==> src/rtl/xor_out_reg.sv <==
// One-deep valid/ready register slice carrying a payload word and its last flag.
//   clk, rst   : clock, synchronous active-high reset
//   load       : capture load_data/load_last (caller guarantees space=1)
//   load_data  : word to capture
//   load_last  : last flag to capture with the word
//   mark_last  : set the last flag on the word currently held (stalled)
//   m_valid    : held word valid
//   m_ready    : downstream accept
//   m_data     : held word
//   m_last     : held word is the final payload word of its frame
//   space      : slot empty or draining this cycle
module xor_out_reg #(
    parameter int W = 16
) (
    input  logic         clk,
    input  logic         rst,
    input  logic         load,
    input  logic [W-1:0] load_data,
    input  logic         load_last,
    input  logic         mark_last,
    output logic         m_valid,
    input  logic         m_ready,
    output logic [W-1:0] m_data,
    output logic         m_last,
    output logic         space
);

    assign space = !m_valid || m_ready;

    always_ff @(posedge clk) begin
        if (rst) begin
            m_valid <= 1'b0;
            m_data  <= '0;
            m_last  <= 1'b0;
        end else if (load) begin
            m_valid <= 1'b1;
            m_data  <= load_data;
            m_last  <= load_last;
        end else if (m_ready) begin
            m_valid <= 1'b0;
            m_last  <= 1'b0;
        end else if (mark_last && m_valid) begin
            m_last  <= 1'b1;
        end
    end

endmodule

==> config.mk <==
export PLATFORM = asap7
export DESIGN_NAME = xor_out_reg
export DESIGN_NICKNAME = d
export VERILOG_FILES = /design/src/rtl/xor_out_reg.sv
export SDC_FILE = /design/constraint.sdc
export NUM_CORES = 1
export LEC_CHECK = 0
export CORE_UTILIZATION = 59
export CORNER = TC
export CTS_BUF_LIST = BUFx4_ASAP7_75t_R BUFx8_ASAP7_75t_R BUFx16f_ASAP7_75t_R
export DETAILED_ROUTE_END_ITERATION = 8
export DONT_BUFFER_PORTS = 1
export PLACE_DENSITY = 0.77
export SYNTH_ARGS = -nofsm -noshare
export SYNTH_HDL_FRONTEND = slang
export SYNTH_SLANG_ARGS = --single-unit
==> constraint.sdc <==
# times in ps, capacitances in fF
create_clock -name clk -period 138 [get_ports clk]
set_input_delay 20.7 -clock clk [delete_from_list [all_inputs] [get_ports clk]]
set_output_delay 20.7 -clock clk [all_outputs]
set_load 3 [all_outputs]
==> results of run 1 <==
## cell type report
| cell class | count | area, sq um | share of cell area, % |
|---|---|---|---|
| clock buffers | 4 | 0.481 | 2.96 |
| inverters | 21 | 1.20 | 7.35 |
| multi-input cells | 37 | 3.76 | 23.1 |
| flip-flops and latches | 18 | 5.25 | 32.3 |
| well taps | 30 | 0.875 | 5.38 |
| repair buffers | 61 | 4.71 | 28.9 |
## cell families (layout without fill, tap and decap cells)
kind of cell           after synthesis  in the layout
buffers and inverters               26             86
AO/OA/AOI/OAI                       19             19
flip-flops                          18             18
AND/OR/NAND/NOR                     18             18
## synth_stat cells
master,count
DFFHQNx1,18
INVx4,1
AOI21x1,1
BUFx3,1
INVx1,20
AO32x1,1
BUFx2,2
BUFx12f,1
OR3x1,1
OR2x2,1
OA211x2,16
BUFx6f,1
NAND2x1,16
AO21x1,1
## how the worst min path moves through the flow
stage / startpoint / endpoint / slack [ps] / cells after the start
after floorplan: rst / m_valid$_SDFFE_PP0P_ / 15 / 1
after global placement: rst / m_valid$_SDFFE_PP0P_ / 16 / 1
after detailed placement: rst / m_valid$_SDFFE_PP0P_ / 16 / 1
after CTS: load_data[2] / m_data[2]$_SDFFE_PP0P_ / 0.09 / 2
after global routing: mark_last / m_last$_SDFFE_PP0P_ / 5 / 3
final: m_ready / m_valid$_SDFFE_PP0P_ / 5 / 3
## state kept, by name (all words and copies together) (netlist names)
| signal | count |
|---|---|
| m_last | 1 |
| m_data | 16 |
| m_valid | 1 |
## worst max-delay path, cell delays in order (launching register included)
cell and delay, ps:
DFFHQNx1 58, INVx1 18, BUFx3 24
## cells in the final DEF, fill, tap and decap left out
cell type,n
AO32x1,1
INVx1,4
AOI21x1,1
AO21x1,1
BUFx8,1
INVx2,16
OR2x2,1
OA211x2,16
BUFx4,3
NAND2x1,16
DFFHQNx1,18
BUFx3,18
BUFx2,43
INVx4,1
OR3x1,1
## layer usage
layer | routed length [microns] | vias to the layer above | GRT usage [%] | part of all wire, %
M1 | - | 374 | - | -
M2 | 99 | 513 | 14.2 | 30
M3 | 167 | 110 | 16.4 | 50
M4 | 35 | 36 | 4.29 | 11
M5 | 27 | 0 | 6.06 | 8.2
M6 | 0 | 0 | 0 | 0
M7 | 0 | - | 0 | 0
## stage by stage
stage / power [W] / area (sq um)
6_report: 0.000372 / 16.3
5_1_grt: 0.000380 / 16.3
4_1_cts: 0.000360 / 15.7
3_5_place_dp: 0.000220 / 11.0
3_3_place_gp: 0.000220 / 11.0
2_1_floorplan: 0.000220 / 10.6
## repair_timing
item / CTS / global route
hold endpoints to repair: 18 / 7
hold buffers: 35 / 9
setup buffers: 16 / 0
resized for setup: 16 / 0
endpoints found under the setup margin: 19 / 20
## power by group through the flow
stage	Sequential, W	Combinational, W	Clock, W
6_report	0.000173	0.0000834	0.000115
5_1_grt	0.000173	0.0000861	0.000120
4_1_cts	0.000172	0.0000758	0.000112
3_5_place_dp	0.000177	0.0000432	0
3_3_place_gp	0.000177	0.0000430	0
2_1_floorplan	0.000176	0.0000440	0
==> out/results.ini, run 1 <==
[outcome]
status = finished with violations
violations = setup timing

[cts]
clk_path_buf_depth = 2
numCtsBuffers = 3
path_clk_slew_ps = 21
cts_htree_levels = 1
cts_tree = done
root_buffer = BUFx4
clock_sinks = 18
clock_latency_ps = 52

[routing]
drt-pass1-iter-count = 2
drt_wl_total_microns = 331
drt-wirelength-per-cell_microns = 1.94
detail-route-antenna-nets = 0
drt-initial-drc-count = 32
drc = 0
num_vias = 1033
viasPerCell = 6.04

[die]
die_w_microns = 6.24
core_area_sq_um = 17.1
start_util_pct = 62.2
die_h_microns = 6.24
die_area_sq_um = 39.0
std_cell_rows = 15
io_pins = 41

[global_routing]
grt_pass1_vias = 950
grt_pass1_wl_microns = 375
grt_usage_pct = 8.24
grt_max_degree = 34
gr-total-overflow = 0

[synth]
synth_top_cell_by_area = DFFHQNx1
yosys-top-cells-area = DFFHQNx1 (49%), OA211x2 (18%), NAND2x1 (13%)
synth_top_area_share_pct = 49.5
yosysSeqAreaShare_pct = 49.5
synthesis.nets = 103
ys_ff_latch = 18
synth_area_sq_um = 10.6
syn-instance-count = 81
synth-simple-area-share_pct = 14.8
avgSynthCellArea_sq_um = 0.131
ys_warn_count = 1
synth_comb_area_leader = compound AO/OA/AOI/OAI gates
synth_xor_area_share_pct = 0
synthAdderAreaFrac_pct = 0
yosysUniqueCellTypes = 14
synth_compound_area_share_pct = 20.6

[sta]
slew_violations = 0
period_needed_ps = 173
tightest_slew_ps = 91.6
slew_headroom_pct = 71.4
rsz0062_at_grt = true
setup_ws_ps = -34.5
finalHoldViolCount = 0
setup_viol = 19
fin_skew_ps = 0.134
max_freq_mhz = 5800
period_share_pct = 125
tns_ps = -329
whs_ps = 5.41

[cells_and_area]
fill_cells = 37
final_cells = 171
area.growth.synth_to_final_pct = 53.3
diodes = 0
nNetsFinal = 164
fin_util_pct = 95.4
drive_above_1_share_pct = 70.2

[setup_path]
cp-start-kind = flop
critPathRequiredTime_ps = 117
worstSetupPathType = flop to primary output
r2r_start = m_data[1]$_SDFFE_PP0P_
r2r_end = m_data[1]$_SDFFE_PP0P_
crit_fanout = 2
reg2regPathDepth = 3
crit_end = m_valid
end_kind = primary output
crit_path_start = m_valid$_SDFFE_PP0P_
r2r_slack_ps = 0.4
arrival_ps = 152

[place]
dp_slack_ps = 11.0
hpwlAfterDp_microns = 125
gp_congestion = 0.482
port-buffer-count = 0
dp_cells = 108

[power]
combPwrFrac_pct = 22.4
p_switching_w = 0.000100
intPower_w = 0.000272
ir_worst_vdd_uv = 9000
p_leak_nw = 14.1
p_sw_share_pct = 26.9
power.density_nw_per_um2 = 22900
pwr-share-clk_pct = 31.0
p_seq_share_pct = 46.5

[hold_path]
hold_class = primary input to flop

[flow_run]
cap_violations = 0

Power figures use the tool's default switching activity.
==> run 2: changes to the inputs <==
--- a/config.mk
+++ b/config.mk
@@ -5,12 +5,11 @@
 export SDC_FILE = /design/constraint.sdc
 export NUM_CORES = 1
 export LEC_CHECK = 0
-export CORE_UTILIZATION = 59
+export CORE_UTILIZATION = 35
 export CORNER = TC
 export CTS_BUF_LIST = BUFx4_ASAP7_75t_R BUFx8_ASAP7_75t_R BUFx16f_ASAP7_75t_R
 export DETAILED_ROUTE_END_ITERATION = 8
 export DONT_BUFFER_PORTS = 1
-export PLACE_DENSITY = 0.77
 export SYNTH_ARGS = -nofsm -noshare
 export SYNTH_HDL_FRONTEND = slang
 export SYNTH_SLANG_ARGS = --single-unit
==> run 2 against run 1 <==
The flow still finishes with violations (setup timing). Core utilization fell by 40 points. Clock power fell by 4%. Maximum frequency increased by 4.5%. Setup slack improved by 7.4 ps. Sequential power is essentially flat. Flip-flop and latch count stayed put. Routed wire length fell by 30%. Largest cell class unchanged. Highest routed layer unchanged.
==> out/results.ini, run 2 (same netlist as run 1, synthesis figures left out) <==
[outcome]
status = finished with violations  ; unchanged
violations = setup timing  ; unchanged

[setup_path]
crit_fanout = 2  ; unchanged
worstSetupPathType = flop to primary output  ; unchanged
r2r_start = m_data[1]$_SDFFE_PP0P_  ; unchanged
r2r_slack_ps = -9  ; was 0.4 ps
path_cells = INVx1, BUFx3  ; unchanged
cp_slowest_stage_delay_ps = 55  ; was 58 ps
critical-path-slowest-cell = DFFHQNx1  ; unchanged
end_kind = primary output  ; unchanged
critPathRequiredTime_ps = 117  ; about the same
arrival_ps = 144  ; was 152 ps
r2r_end = m_data[1]$_SDFFE_PP0P_  ; unchanged
cp-start-kind = flop  ; unchanged
reg2regPathDepth = 4  ; was 3

[cts]
cts_tree = done  ; unchanged
path_clk_slew_ps = 20  ; was 21 ps
root_buffer = BUFx4  ; unchanged
clk_path_buf_depth = 2  ; unchanged
clock_sinks = 18  ; unchanged
clock_latency_ps = 50  ; was 52 ps
cts_htree_levels = 1  ; unchanged
numCtsBuffers = 3  ; unchanged

[routing]
num_vias = 915  ; was 1033
drt_wl_total_microns = 232  ; was 331 microns
drt-initial-drc-count = 22  ; was 32
drt-wirelength-per-cell_microns = 1.30  ; was 1.94 microns
drc = 0  ; unchanged
drt-pass1-iter-count = 3  ; was 2
detail-route-antenna-nets = 0  ; unchanged
viasPerCell = 5.14  ; was 6.04

[hold_path]
hold_class = primary input to flop  ; unchanged
hold_path_startpoint = load_data[7]  ; was m_ready
holdPathStages = 2  ; was 3
min_to = m_data[7]$_SDFFE_PP0P_  ; was m_valid$_SDFFE_PP0P_

[die]
std_cell_rows = 20  ; was 15
die_w_microns = 7.51  ; was 6.24 microns
die_h_microns = 7.51  ; was 6.24 microns
io_pins = 41  ; unchanged
start_util_pct = 36.0  ; was 62.2%
die_area_sq_um = 56.3  ; was 39.0 sq um
core_area_sq_um = 29.5  ; was 17.1 sq um

[power]
power.density_nw_per_um2 = 22100  ; was 22900 nW/um^2
ir_worst_vdd_uv = 11600  ; was 9000 uV
p_leak_nw = 14.0  ; was 14.1 nW

[sta]
slew_violations = 0  ; unchanged
rsz0062_at_grt = true  ; unchanged
setup_viol = 20  ; was 19
setup_ws_ps = -27.1  ; was -34.5 ps
fin_skew_ps = 0.120  ; was 0.134 ps
tightest_slew_ps = 93.6  ; was 91.6 ps
slew_headroom_pct = 70.8  ; was 71.4%
period_share_pct = 120  ; was 125%
whs_ps = 1.58  ; was 5.41 ps
tns_ps = -245  ; was -329 ps
period_needed_ps = 165  ; was 173 ps
max_freq_mhz = 6060  ; was 5800 MHz
finalHoldViolCount = 0  ; unchanged

[cells_and_area]
nNetsFinal = 161  ; was 164
diodes = 0  ; unchanged
layout_commonest_cell = BUFx2  ; unchanged
layout_common_cells = BUFx2 (39), BUFx3 (19), DFFHQNx1 (18)  ; was BUFx2 (43), DFFHQNx1 (18), BUFx3 (18)
top_regs = m_data (16), m_last (1), m_valid (1)  ; unchanged
largest_register_ffs = 16  ; unchanged
largest-register = m_data  ; unchanged
drive_above_1_share_pct = 69.6  ; was 70.2%
area.growth.synth_to_final_pct = 54.1  ; was 53.3%

[flow_run]
cap_violations = 0  ; unchanged

[global_routing]
grt_util_m3_pct = 10.8  ; was 16.4%
grt_usage_pct = 5.10  ; was 8.24%
use_m2_pct = 8.45  ; was 14.2%
grt_pass1_vias = 974  ; was 950
grt_pass1_wl_microns = 379  ; was 375 microns
grt_max_degree = 34  ; unchanged
gr-total-overflow = 0  ; unchanged
grt_busiest_layer = M3  ; unchanged
use_m4_pct = 2.03  ; was 4.29%

[place]
port-buffer-count = 0  ; unchanged
hpwlAfterDp_microns = 140  ; was 125 microns
dp_slack_ps = 9.48  ; was 11.0 ps
gp_congestion = 0.509  ; was 0.482

## run 2: changes by cell type in the layout (fill, tap and decap cells not counted), sizes merged
cell  change
BUF       -3
## run 2: timing repair
| action | 4_1_cts | 5_1_grt |
|---|---|---|
| setup endpoints to repair | 19 | 19 |
| hold buffers | 39 | 1 |
| endpoints found under the hold margin | 18 | 1 |
| resized for setup | 16 | 1 |
| setup buffers | 15 | 1 |
## run 2: power by group
group	internal [W]	total (W)	switching (W)	leakage, nW
clock	0.0000635	0.000110	0.0000466	0.597
combinational	0.0000434	0.0000792	0.0000358	9.30
sequential	0.000164	0.000172	0.00000789	4.09
total	0.000271	0.000361	0.0000903	14.0
## run 2: metal layers
layer	routed length (microns)	vias to the layer above
M7	0	-
M5	20	0
M6	0	0
M4	19	27
M2	75	461
M1	-	368
M3	116	59
## run 2: layout make-up
cell class                 instances  area (sq um)
sequential                        18          5.25
multi-input combinational         37          3.76
clock buffer                       4         0.481
tap                               40          1.17
timing repair buffer              58          4.51
inverter                          21          1.20
fill                             170          13.1
## run 2: worst max path at each step
stage	from	endpoint	slack (ps)	cells past startpoint
finish	m_valid$_SDFFE_PP0P_	m_valid	-27	2
detailed placement	m_valid$_SDFFE_PP0P_	m_last$_SDFFE_PP0P_	9	3
global route	m_valid$_SDFFE_PP0P_	m_valid	-32	2
global placement	m_valid$_SDFFE_PP0P_	m_last$_SDFFE_PP0P_	14	3
floorplan	m_valid$_SDFFE_PP0P_	m_last$_SDFFE_PP0P_	2	3
CTS	m_valid$_SDFFE_PP0P_	m_valid	-28	2
## run 2: metrics by stage
| step | cells | instance area [sq um] | power, W | util [%] |
|---|---|---|---|---|
| floorplan | 81 | 10.6 | 0.000220 | - |
| global placement | 118 | 11.3 | 0.000220 | 38.4 |
| detailed placement | 118 | 11.3 | 0.000221 | 38.4 |
| CTS | 176 | 16.2 | 0.000363 | 55.0 |
| global route | 178 | 16.4 | 0.000372 | 55.5 |
| finish | 178 | 16.4 | 0.000361 | 55.5 |
## run 2: critical path: cells and delay by family (launching register included)
| family | cells | cell delay, ps |
|---|---|---|
| buf+inv | 2 | 38 |
| flops | 1 | 55 |
